<file path="config.mk">
export PLATFORM = asap7
export DESIGN_NAME = sin_freq_est
export DESIGN_NICKNAME = d
export VERILOG_FILES = /design/src/rtl/sin_freq_est.sv
export SDC_FILE = /design/constraint.sdc
export NUM_CORES = 1
export LEC_CHECK = 0
export BUFFER_PORTS_ARGS = -buffer_cell BUFx3_ASAP7_75t_R
export CAP_MARGIN = 20
export CORE_MARGIN = 1
export CORE_UTILIZATION = 52
export CORNER = TC
export CTS_BUF_LIST = BUFx8_ASAP7_75t_R
export CTS_CLUSTER_SIZE = 24
export DETAILED_ROUTE_END_ITERATION = 12
export MAX_ROUTING_LAYER = M5
export PLACE_DENSITY = 0.69
export SLEW_MARGIN = 20
export SYNTH_ARGS = -nofsm -noshare
export SYNTH_HDL_FRONTEND = slang
export SYNTH_SLANG_ARGS = --single-unit
</file>
<file path="constraint.sdc">
# times in ps, capacitances in fF
create_clock -name clk -period 630 [get_ports clk]
set_clock_uncertainty 10 [all_clocks]
set_input_delay 94.5 -clock clk [delete_from_list [all_inputs] [get_ports clk]]
set_output_delay 94.5 -clock clk [all_outputs]
set_load 2 [all_outputs]
</file>
<file path="src/rtl/sin_freq_est.sv">
// Sine frequency estimator: counts samples over 2^log2navg rising zero-crossing periods and divides into an NCO phase increment.
// Optional macro FEST_HYST_EN arms on fsin_i <= -hyst; otherwise any negative sample arms.
module sin_freq_est #(
    parameter int mpr      = 14,
    parameter int apr      = 32,
    parameter int cntw     = 24,
    parameter int log2navg = 2,
    parameter int hyst     = 64
) (
    input  logic                  clk,
    input  logic                  reset,
    input  logic                  clken,
    input  logic signed [mpr-1:0] fsin_i,
    input  logic                  in_valid,
    output logic [apr-1:0]        phi_inc_o,
    output logic                  out_valid,
    output logic                  busy,
    output logic                  overrun,
    output logic                  timeout
);
    localparam int pw = log2navg + 1;
    localparam int iw = $clog2(apr + 1);
    localparam logic [pw-1:0]   last_period = pw'((1 << log2navg) - 1);
    localparam logic [cntw-1:0] n_max       = '1;
    localparam logic [cntw:0]   navg        = (cntw+1)'(1 << log2navg);
    localparam logic [iw-1:0]   last_iter   = iw'(apr);
`ifdef FEST_HYST_EN
    localparam bit hyst_en = 1'b1;
`else
    localparam bit hyst_en = 1'b0;
`endif
    localparam int arm_level = hyst_en ? -hyst : -1;

    typedef enum logic {IDLE, MEAS} state_t;

    state_t          state_q, state_d;
    logic            armed_q, armed_d;
    logic [cntw-1:0] n_q, n_d, n_inc;
    logic [pw-1:0]   pcnt_q, pcnt_d;
    logic            complete, tmo;

    logic            accept, arm_hit, crossing;

    assign accept   = clken & in_valid;
    assign arm_hit  = int'(fsin_i) <= arm_level;
    assign crossing = armed_q && !fsin_i[mpr-1];
    assign n_inc    = n_q + 1'b1;

    always_ff @(posedge clk) begin
        if (reset) begin
            state_q <= IDLE;
            armed_q <= 1'b0;
            n_q     <= '0;
            pcnt_q  <= '0;
        end else begin
            state_q <= state_d;
            armed_q <= armed_d;
            n_q     <= n_d;
            pcnt_q  <= pcnt_d;
        end
    end

    // NOTE: every signal gets its hold value first, so no path through this block can infer a latch.
    always_comb begin
        state_d  = state_q;
        armed_d  = armed_q;
        n_d      = n_q;
        pcnt_d   = pcnt_q;
        complete = 1'b0;
        tmo      = 1'b0;
        if (accept) begin
            if (arm_hit)  armed_d = 1'b1;
            if (crossing) armed_d = 1'b0;
            case (state_q)
                IDLE: begin
                    if (crossing) begin
                        state_d = MEAS;
                        n_d     = '0;
                        pcnt_d  = '0;
                    end
                end
                MEAS: begin
                    n_d = n_inc;
                    if (crossing) begin
                        if (pcnt_q == last_period) begin
                            complete = 1'b1;
                            n_d      = '0;
                            pcnt_d   = '0;
                        end else begin
                            pcnt_d = pcnt_q + 1'b1;
                        end
                    end
                    // A block that never closes gives up and waits for a fresh crossing.
                    if (!complete && n_inc == n_max) begin
                        tmo     = 1'b1;
                        state_d = IDLE;
                        armed_d = 1'b0;
                        n_d     = '0;
                    end
                end
            endcase
        end
    end

    // Restoring divider for 2^(apr+log2navg) / N. The integer part above apr bits is nonzero
    // exactly when N <= 2^log2navg (saturation); otherwise the partial remainder starts at 2^log2navg.
    logic [iw-1:0]   it_q;
    logic [cntw:0]   rem_q;
    logic [cntw-1:0] div_q;
    logic [apr-1:0]  quo_q;
    logic            sat_q;
    logic [cntw+1:0] rem_sh, rem_sub;
    logic            q_bit, start, iterate, finish;

    assign rem_sh  = {rem_q, 1'b0};
    assign rem_sub = rem_sh - {2'b00, div_q};
    assign q_bit   = rem_sh >= {2'b00, div_q};
    assign start   = complete && !busy;
    assign iterate = busy && (it_q != last_iter);
    assign finish  = busy && (it_q == last_iter);

    // NOTE: the divider datapath carries no reset; busy alone qualifies it, so stale contents are never observed.
    always_ff @(posedge clk) begin
        if (start) begin
            div_q <= n_inc;
            it_q  <= '0;
            rem_q <= navg;
            quo_q <= '0;
            sat_q <= ({1'b0, n_inc} <= navg);
        end else if (iterate) begin
            rem_q <= (cntw+1)'(q_bit ? rem_sub : rem_sh);
            quo_q <= {quo_q[apr-2:0], q_bit};
            it_q  <= it_q + 1'b1;
        end
    end

    // NOTE: registers take non-blocking assignments so every process sees pre-edge values.
    always_ff @(posedge clk) begin
        if (reset) begin
            busy      <= 1'b0;
            phi_inc_o <= '0;
            out_valid <= 1'b0;
            overrun   <= 1'b0;
            timeout   <= 1'b0;
        end else begin
            out_valid <= 1'b0;
            timeout   <= tmo;
            if (complete && busy) overrun <= 1'b1;
            if (finish) begin
                busy      <= 1'b0;
                out_valid <= 1'b1;
                phi_inc_o <= sat_q ? '1 : quo_q;
            end else if (start) begin
                busy <= 1'b1;
            end
        end
    end
endmodule

</file>
==> flow_summary_export.csv, run 1 <==
group,metric,value,unit
grt,grt_max_degree,56,
synthesis,ys_seq_elements,153,
power,p_leak,144,nW
setup_path,cp-start-kind,"register",
routing,antenna_left,0,
sta,hold_ws,46.6,ps
sta,final_hold_viol_count,0,
floorplanning,floorplan.initialDensity,53.0,%
clock_tree,insertion_delay,65,ps
power,pwr-share-clk,43.0,%
placed_design,port_buffers,40,
setup_path,startpoint,"n_q[1]",
synthesis,netlist_area,127,um2
power,p_sw_share,25.8,%
clock_tree,cts_tree,"done",
sta,finalCritPeriodShare,90.0,%
sta,drv_slew,0,
setup_path,r2r_end,"sat_q",
setup_path,crit_path_end,"sat_q",
cells_and_area,fin_nets,1008,
routing,drc_errors,0,
routing,drt_iter0_drc,183,
setup_path,path_max_fanout,9,
power,power.internal,405,uW
hold_path,min_path_type,"register to register",
routing,wirelength,2220,um
clock_tree,cts.path.max_buffers,2,
cells_and_area,areaGrowthSynthToFinish,7.23,%
floorplanning,ios,54,
floorplanning,die-height,17.6,um
sta,post-route-min-period,567,ps
clock_tree,cts_hold_buf,0,
placed_design,gp_congestion,0.611,
power,peakVddDrop,1.91,mV
routing,num_vias,8285,
sta,fmax,1.76,GHz
run_status,status,"finished clean",
setup_path,r2r_setup_slack,63,ps
clock_tree,numClockSinks,153,
clock_tree,numCtsBuffers,17,
synthesis,syn-num-nets,1001,
setup_path,cp_data_required_time,671,ps
hold_path,worstHoldStart,"rem_q[12]",
power,combPwrFrac,3.3,%
grt,grt_pass1_wl,3680,um
synthesis,synthFlopType,"DFFHQNx1",
floorplanning,dieArea,310,um2
synthesis,yosys-top-cells-area,"DFFHQNx1, XNOR2x2, AND3x1",
synthesis,yosys.area.top_type_share,35.2,%
cells_and_area,drive_gt1_share,31.4,%
power,sequentialPowerShare,53.7,%
sta,fin_tns_setup,0,ps
routing,dr.pass1.iters,4,
synthesis,synth.distinct_cells,40,
clock_tree,cts_resized,0,
setup_path,r2r_cells,10,
sta,final-setup-viol-count,0,
grt,grt_usage,11.8,%
setup_path,cp.arrival,608,ps
clock_tree,h-tree-depth,4,
grt,grt_overflow,0,
sta,max_slew_margin,43.0,%
routing,vias_per_cell,7.42,
synthesis,ys_async_sr_fraction,0,%
power,power.switching,141,uW
setup_path,crit_path_end_kind,"register",
clock_tree,clk_pin_slew_worst_paths,18,ps
clock_tree,root_buffer,"BUFx8",
cells_and_area,fin_util,56.8,%
synthesis,synth_area_per_cell,0.129,um2
synthesis,ys_warn_count,1,
synthesis,synth_area_leader_cell,"DFFHQNx1",
sta,tightest_slew,182,ps
power,power.density,4020,nW/um2
clock_tree,cts_setup_buffers,0,
setup_path,crit_type,"register to register",
floorplanning,core-area,239,um2
floorplanning,rows,57,
cells_and_area,antenna-diode-count,0,
floorplanning,fp.dieW,17.6,um
placed_design,hpwlAfterDp,1520,um
synthesis,ys_seq_area_share,35.2,%
setup_path,rr_startpoint,"n_q[1]",
synthesis,netlist_instances,982,
sta,grt_setup_unrepaired,"no",
routing,routedWlPerCell,1.99,um
grt,first_global_vias,7715,
run,max-cap-violations,0,
routing by layer:
| metal | wire length (um) | up-vias | track usage, % |
|---|---|---|---|
| M5 | 35 | 0 | 1.90 |
| M2 | 993 | 4562 | 22.8 |
| M1 | - | 3383 | - |
| M6 | 0 | 0 | - |
| M7 | 0 | - | - |
| M4 | 114 | 42 | 1.74 |
| M3 | 1080 | 298 | 17.6 |
through the flow:
stage / total power, mW / cell area (um2) / cells / worst slack [ps]
after floorplan: 0.321 / 127 / 982 / 96.3
after global placement: 0.322 / 129 / 1080 / 69.1
after detailed placement: 0.322 / 129 / 1080 / 67.1
after CTS: 0.549 / 135 / 1112 / 67.9
after global routing: 0.558 / 136 / 1116 / 54.5
final: 0.546 / 136 / 1116 / 62.9
power by group through the flow:
stage / logic, mW / clock network [mW] / registers (mW)
after CTS: 0.0179 / 0.237 / 0.294
final: 0.0178 / 0.235 / 0.293
after global placement: 0.0178 / 0 / 0.305
after global routing: 0.0188 / 0.246 / 0.293
after floorplan: 0.0186 / 0 / 0.303
after detailed placement: 0.0179 / 0 / 0.305
sequential cells by signal, summed over array words and instances, names as in the netlist:
name,flops
phi_inc_o,32
quo_q,32
rem_q,25
div_q,24
n_q,24
it_q,6
pcnt_q,3
armed_q,1
busy,1
out_valid,1
overrun,1
sat_q,1
state_q,1
timeout,1
cells by family (layout without fill, tap and decap cells):
group                      Yosys count  after routing  share of synthesized area (%)
adders and majority gates           13             13                           1.40
DFF                                153            153                           35.2
AOI/OAI and AO/OA                  256            256                           24.5
xor gates and xnor gates            64             64                           8.10
buffers and inverters              178            198                           7.84
and+or+nand+nor                    318            318                           23.0
layout by cell type, fill, tap and decap left out, types with 2 or more instances in the layout:
master,synthesis,layout
AND2x2,49,49
AND3x1,70,70
AND4x1,11,11
AND5x1,3,3
AO21x1,62,62
AO221x1,7,7
AO22x1,3,3
AO31x2,2,2
AO32x1,2,2
AOI211x1,32,32
AOI21x1,7,7
BUFx3,2,47
BUFx6f,4,2
BUFx8,0,17
CKINVDCx5p33,0,5
DFFHQNx1,153,153
INVx1,115,116
INVx4,0,3
INVx5,0,2
INVx8,0,2
MAJx2,12,12
NAND2x1,70,70
NAND3x1,5,5
NOR2x1,32,32
NOR3x1,4,4
OA211x2,45,45
OA21x2,36,36
OAI21x1,24,24
OAI22x1,30,30
OR2x2,19,19
OR3x1,37,37
OR4x1,10,10
OR5x1,6,6
XNOR2x2,56,56
XOR2x2,8,8
worst max-delay path, stage by stage, from the launching register on:
cell and delay [ps]:
DFFHQNx1 75, OR5x1 73, OR4x1 67, OR3x2 56, OR2x2 43, OR3x1 56, OR3x1 46, XNOR2x2 38
AND5x1 38, AND4x1 31, AO21x2 17
cells in the mapped netlist (7+ instances only):
cell type  count
XOR2x2         8
AOI211x1      32
OR2x2         19
NAND2x1       70
DFFHQNx1     153
OAI21x1       24
OR4x1         10
NOR2x1        32
AO221x1        7
OA21x2        36
OA211x2       45
AND2x2        49
AOI21x1        7
MAJx2         12
INVx1        115
AO21x1        62
OAI22x1       30
XNOR2x2       56
BUFx2         57
AND4x1        11
AND3x1        70
OR3x1         37
worst min-delay path by stage:
stage,to,slack [ps],cells after the start
after global placement,rem_q[10],47,1
after global routing,rem_q[9],48,1
after detailed placement,rem_q[10],47,1
after floorplan,rem_q[10],45,1
final,rem_q[12],47,1
after CTS,rem_q[10],47,1
final cells by class:
cell class                      count  area, um2
Clock buffer                       17       2.97
Clock inverter                     15       2.80
Fill cell                        1253        103
Inverter                          115       5.03
Multi-Input combinational cell    651       72.2
Sequential cell                   153       44.6
Tap cell                          114       3.32
Timing Repair Buffer               51       4.99
Power figures use the tool's default switching activity.
==> run 2, diff against run 1 <==
--- a/config.mk
+++ b/config.mk
@@ -7,14 +7,14 @@
 export LEC_CHECK = 0
 export BUFFER_PORTS_ARGS = -buffer_cell BUFx3_ASAP7_75t_R
 export CAP_MARGIN = 20
-export CORE_MARGIN = 1
 export CORE_UTILIZATION = 52
 export CORNER = TC
 export CTS_BUF_LIST = BUFx8_ASAP7_75t_R
 export CTS_CLUSTER_SIZE = 24
 export DETAILED_ROUTE_END_ITERATION = 12
+export GPL_ROUTABILITY_DRIVEN = 0
 export MAX_ROUTING_LAYER = M5
-export PLACE_DENSITY = 0.69
+export PLACE_DENSITY = 0.71
 export SLEW_MARGIN = 20
 export SYNTH_ARGS = -nofsm -noshare
 export SYNTH_HDL_FRONTEND = slang
==> constraint.sdc (replaced) <==
# times in ps, capacitances in fF
create_clock -name clk -period 507 [get_ports clk]
set_clock_uncertainty 10 [all_clocks]
set_input_delay 76.05 -clock clk [delete_from_list [all_inputs] [get_ports clk]]
set_output_delay 76.05 -clock clk [all_outputs]
set_load 2 [all_outputs]
==> flow_summary_export.csv, run 2 (synthesis gave the netlist of run 1 again) <==
group,metric,value,unit
run_status,status,"finished clean",
routing,dr.pass1.iters,4,
placed_design,pre_cts_ws,38.1,ps
sta,post-route-min-period,472,ps
sta,tightest_slew,240,ps
clock_tree,cts_hold_buf,0,
clock_tree,root_buffer,"BUFx8",
routing,drt-m2-wl,969,um
cells_and_area,antenna-diode-count,0,
routing,num_vias,8383,
floorplanning,core-area,239,um2
setup_path,cp.arrival,507,ps
floorplanning,die-height,17.6,um
grt,first_global_vias,7839,
cells_and_area,drive_gt1_share,32.0,%
cells_and_area,areaGrowthSynthToFinish,6.49,%
cells_and_area,fillers,1251,
routing,vias_per_cell,7.45,
sta,finalWorstSetupSlack,35.3,ps
placed_design,placed_area,131,um2
grt,grt_pass1_wl,3680,um
grt,grt_usage,11.8,%
setup_path,cp-start-kind,"register",
clock_tree,h-tree-depth,4,
setup_path,crit_type,"register to register",
sta,finalCritPeriodShare,93.0,%
cells_and_area,final_area,135,um2
cells_and_area,fin_nets,1018,
setup_path,crit_path_end_kind,"register",
placed_design,port_buffers,40,
cells_and_area,reg.largest.list,"phi_inc_o x32, quo_q x32, rem_q x25",
clock_tree,numCtsBuffers,17,
power,p_leak,144,nW
sta,max_slew_margin,24.9,%
sta,final_hold_viol_count,0,
floorplanning,ios,54,
power,peakVddDrop,2.19,mV
setup_path,path_max_fanout,14,
setup_path,critical_path.max_stage_delay,55,ps
setup_path,critical_path_buf_inv_count,2,
sta,final-setup-viol-count,0,
floorplanning,rows,57,
sta,drv_slew,0,
clock_tree,cts_setup_buffers,0,
clock_tree,clk_pin_slew_worst_paths,18,ps
clock_tree,numClockSinks,153,
routing,routedWlPerCell,2.01,um
clock_tree,insertion_delay,65,ps
routing,drc_errors,0,
setup_path,path_delay_family,"compound AO/OA/AOI/OAI gates",
setup_path,cp_data_required_time,543,ps
placed_design,hpwlAfterDp,1580,um
routing,drt_iter0_drc,156,
routing,wl_m3,1120,um
clock_tree,cts_tree,"done",
clock_tree,cts.path.max_buffers,2,
cells_and_area,layout_common_cells,"DFFHQNx1, INVx1, AND3x1, NAND2x1, AO21x1",
floorplanning,floorplan.initialDensity,53.0,%
floorplanning,fp.dieW,17.6,um
run,max-cap-violations,0,
setup_path,crit_path_top_delay_cell,"DFFHQNx1",
clock_tree,cts_resized,0,
power,power.density,4920,nW/um2
floorplanning,dieArea,310,um2
grt,grt_overflow,0,
sta,grt_setup_unrepaired,"no",
setup_path,worstPathCellList,"INVx1, FAx1, INVx1, MAJx2, AO221x1, OA211x2, AO21x1, NAND3x1, NAND2x1, OA211x2, XNOR2x2, OAI22x1",
routing,antenna_left,0,
grt,grt_max_degree,56,
routing,wirelength,2260,um
power,power,664,uW
sta,fmax,2.12,GHz
hold_path,min_path_type,"register to register",
routing,route.m4.wl,135,um
cells_and_area,mostFrequentLayoutCell,"DFFHQNx1",
-- run 2: changes by cell type in the layout (fill, tap and decap cells not counted), sizes merged --
cell	before	now
CKINVDC	6	1
INV	124	128
BUF	68	78
-- run 2: report_power, final --
group	internal (mW)	leakage, nW	switching (mW)
clock	0.128	5.51	0.149
sequential	0.360	33.2	0.00473
combinational	0.0113	105	0.0109
total	0.499	144	0.165
-- run 2: worst paths after layout --
path / depth (start not counted) / to / slack (ps) / from
max: 12 / rem_q[9] / 35 / rem_q[0]
min: 1 / rem_q[10] / 47 / rem_q[10]
max reg2reg: 12 / rem_q[9] / 35 / rem_q[0]
min reg2reg: 1 / rem_q[10] / 47 / rem_q[10]
-- run 2: layout make-up --
| class | instances | area (um2) | area share, % |
|---|---|---|---|
| clock inverter | 14 | 1.44 | 1.07 |
| inverter | 115 | 5.03 | 3.73 |
| timing repair buffer | 61 | 5.39 | 4.00 |
| sequential | 153 | 44.6 | 33.0 |
| clock buffer | 17 | 2.97 | 2.20 |
| multi-input combinational | 651 | 72.2 | 53.5 |
| tap | 114 | 3.32 | 2.46 |
-- run 2: metal layers --
layer / global-route usage (%) / vias up / part of all wire, %
M7: - / - / 0
M6: - / 0 / 0
M5: 1.76 / 0 / 1.9
M4: 1.88 / 42 / 6.0
M3: 18.5 / 302 / 49
M2: 21.7 / 4637 / 43
M1: - / 3402 / -
-- run 2: stage by stage --
| stage | hold slack [ps] | utilization (%) | instances | TNS, ps |
|---|---|---|---|---|
| 3_5_place_dp | 46.5 | 54.6 | 1094 | 0 |
| 5_1_grt | 46.2 | 56.4 | 1125 | 0 |
| 3_3_place_gp | 46.8 | 54.6 | 1094 | 0 |
| 6_report | 47.2 | 56.4 | 1125 | 0 |
| 2_1_floorplan | 44.7 | - | 982 | -24.6 |
| 4_1_cts | 46.5 | 56.4 | 1125 | 0 |
==> run 3, diff against run 2 <==
--- a/config.mk
+++ b/config.mk
@@ -5,11 +5,13 @@
 export SDC_FILE = /design/constraint.sdc
 export NUM_CORES = 1
 export LEC_CHECK = 0
+export ABC_AREA = 1
 export BUFFER_PORTS_ARGS = -buffer_cell BUFx3_ASAP7_75t_R
 export CAP_MARGIN = 20
 export CORE_UTILIZATION = 52
 export CORNER = TC
 export CTS_BUF_LIST = BUFx8_ASAP7_75t_R
+export CTS_CLUSTER_DIAMETER = 10
 export CTS_CLUSTER_SIZE = 24
 export DETAILED_ROUTE_END_ITERATION = 12
 export GPL_ROUTABILITY_DRIVEN = 0
==> flow_summary_export.csv, run 3 <==
group,metric,value,unit
synthesis,ys_seq_area_share,32.7,%
floorplanning,die-height,18.2,um
cells_and_area,layout_common_cells,"DFFHQNx1, INVx1, NAND2x1, NOR2x1, AO21x1",
sta,tightest_slew,180,ps
synthesis,synth.distinct_cells,30,
grt,grt_pass1_wl,3910,um
routing,drt-m2-wl,1080,um
clock_tree,clk_pin_slew_worst_paths,21,ps
synthesis,synth-simple-area-share,29.8,%
routing,routedWlPerCell,1.84,um
synthesis,yosys.area.top_type_share,32.7,%
synthesis,netlist_instances,1143,
grt,first_global_vias,8289,
cells_and_area,regArea,44.6,um2
routing,route.m4.wl,107,um
routing,dr.pass1.iters,3,
synthesis,ys_warn_count,1,
floorplanning,ios,54,
synthesis,synth_common_cells,"DFFHQNx1, INVx1, NAND2x1",
clock_tree,insertion_delay,65,ps
routing,num_vias,8916,
clock_tree,cts_setup_buffers,0,
routing,drt_iter0_drc,127,
setup_path,r2r_cells,13,
power,p_leak,147,nW
sta,fmax,2.37,GHz
synthesis,synth_adder_area_share,0.246,%
floorplanning,fp.dieW,18.2,um
cells_and_area,multi_input_area,81.6,um2
setup_path,cp.arrival,459,ps
power,power.density,4540,nW/um2
synthesis,ys_seq_elements,153,
clock_tree,root_buffer,"BUFx8",
sta,grt_setup_unrepaired,"no",
synthesis,synth_area_leader_cell,"DFFHQNx1",
sta,final_hold_viol_count,0,
sta,finalCritPeriodShare,83.3,%
synthesis,yosys.area_share.xor_xnor,6.23,%
sta,post-route-min-period,422,ps
clock_tree,cts.path.max_buffers,2,
clock_tree,h-tree-depth,4,
sta,final-setup-viol-count,0,
run,max-cap-violations,0,
sta,drv_slew,0,
grt,grt_overflow,0,
grt,grt_max_degree,59,
synthesis,post-synth-top-count-cell,"DFFHQNx1",
synthesis,synth_area_per_cell,0.119,um2
hold_path,min_path_type,"primary input to register",
synthesis,yosys-top-cells-area,"DFFHQNx1, NAND2x1, NOR2x1",
clock_tree,cts_hold_buf,0,
routing,drc_errors,0,
cells_and_area,areaGrowthSynthToFinish,7.45,%
synthesis,synth_compound_area_share,23.6,%
power,peakVddDrop,3.01,mV
synthesis,netlist_area,136,um2
cells_and_area,drive_gt1_share,17.5,%
setup_path,crit_path_end_kind,"register",
setup_path,cp-start-kind,"register",
cells_and_area,fillers,1401,
setup_path,path_max_fanout,16,
cells_and_area,mostFrequentLayoutCell,"DFFHQNx1",
synthesis,synth_comb_area_leader,"simple AND/OR/NAND/NOR gates",
setup_path,crit_type,"register to register",
routing,wirelength,2390,um
cells_and_area,reg.largest.list,"phi_inc_o x32, quo_q x32, rem_q x25",
routing,wl_m3,1170,um
sta,hold_ws,27.1,ps
setup_path,cp_data_required_time,544,ps
placed_design,hpwlAfterDp,1770,um
cells_and_area,fin_nets,1187,
routing,antenna_left,0,
clock_tree,cts_tree,"done",
sta,max_slew_margin,43.8,%
synthesis,synthFlopType,"DFFHQNx1",
floorplanning,dieArea,331,um2
routing,vias_per_cell,6.86,
clock_tree,numCtsBuffers,17,
sta,fin_tns_setup,0,ps
floorplanning,core-area,257,um2
hold_path,min_path_cells,4,
run_status,status,"finished clean",
grt,grt_usage,11.7,%
synthesis,ys_async_sr_fraction,0,%
placed_design,port_buffers,40,
clock_tree,numClockSinks,153,
clock_tree,cts_resized,0,
synthesis,syn-num-nets,1162,
floorplanning,floorplan.initialDensity,53.0,%
floorplanning,rows,59,
cells_and_area,antenna-diode-count,0,
## run 3: cell count changes in the layout (fill, tap and decap cells not counted), moves of 31 or more
cell / previous run / this run
OA211x2: 45 / 0
OA21x2: 36 / 5
AOI21x1: 7 / 95
NOR2x1: 32 / 142
NAND2x1: 70 / 149
AND3x1: 70 / 29
INVx1: 116 / 149
AO21x1: 62 / 110
XNOR2x2: 56 / 17
## run 3: critical path, cell delays in order (launching register included)
cell      delay (ps)
DFFHQNx1          74
NOR2x2            30
NAND2x1           27
NOR2x2            26
NAND2x2           32
OAI21x1           21
NAND3x1           25
NOR2x1            19
NAND2x1           21
NOR2x1            16
AOI21x1           16
BUFx3             44
NAND2x1           17
AOI21x1           14
## run 3: cells by family after synthesis
kind of cell             Yosys count
AO/OA/AOI/OAI                    298
XOR/XNOR                          53
adder cells (fa/ha/maj)            2
buffers and inverters            197
flip-flops                       153
AND/OR/NAND/NOR                  440
## run 3: cell type report
class / count / area share, %
well taps: 118 / 2.35
inverters: 150 / 4.49
clock buffers: 18 / 2.15
repair buffers: 53 / 3.24
flip-flops and latches: 153 / 30.4
clock inverters: 14 / 1.62
multi-input cells: 793 / 55.7
## run 3: through the flow
| step | total power [mW] | cell area (um2) | setup WS, ps | std cells | utilization (%) |
|---|---|---|---|---|---|
| after floorplan | 0.376 | 136 | 127 | 1143 | - |
| after global placement | 0.378 | 141 | 97.3 | 1267 | 54.8 |
| after detailed placement | 0.378 | 141 | 93.7 | 1267 | 54.8 |
| after CTS | 0.668 | 147 | 86.7 | 1299 | 57.0 |
| after global routing | 0.678 | 147 | 68.3 | 1299 | 57.0 |
| final | 0.665 | 147 | 84.9 | 1299 | 57.0 |
## run 3: worst paths after layout
check            start        end  slack [ps]
max             n_q[0]    n_q[19]          85
min           in_valid    armed_q          27
max reg2reg     n_q[0]    n_q[19]          85
min reg2reg  quo_q[16]  quo_q[17]          43
## run 3: layer usage
metal	share of wire, %	up-vias	GRT usage [%]
M3	49	248	18.3
M4	4.5	41	1.61
M2	45	4903	22.2
M5	1.5	0	1.43
M7	0	-	-
M6	0	0	-
M1	-	3724	-
## run 3: power breakdown
group	switching [mW]	total, mW	internal (mW)	leakage, nW
logic	0.00557	0.00768	0.00200	107
registers	0.000286	0.356	0.356	33.0
clock network	0.162	0.301	0.139	6.32
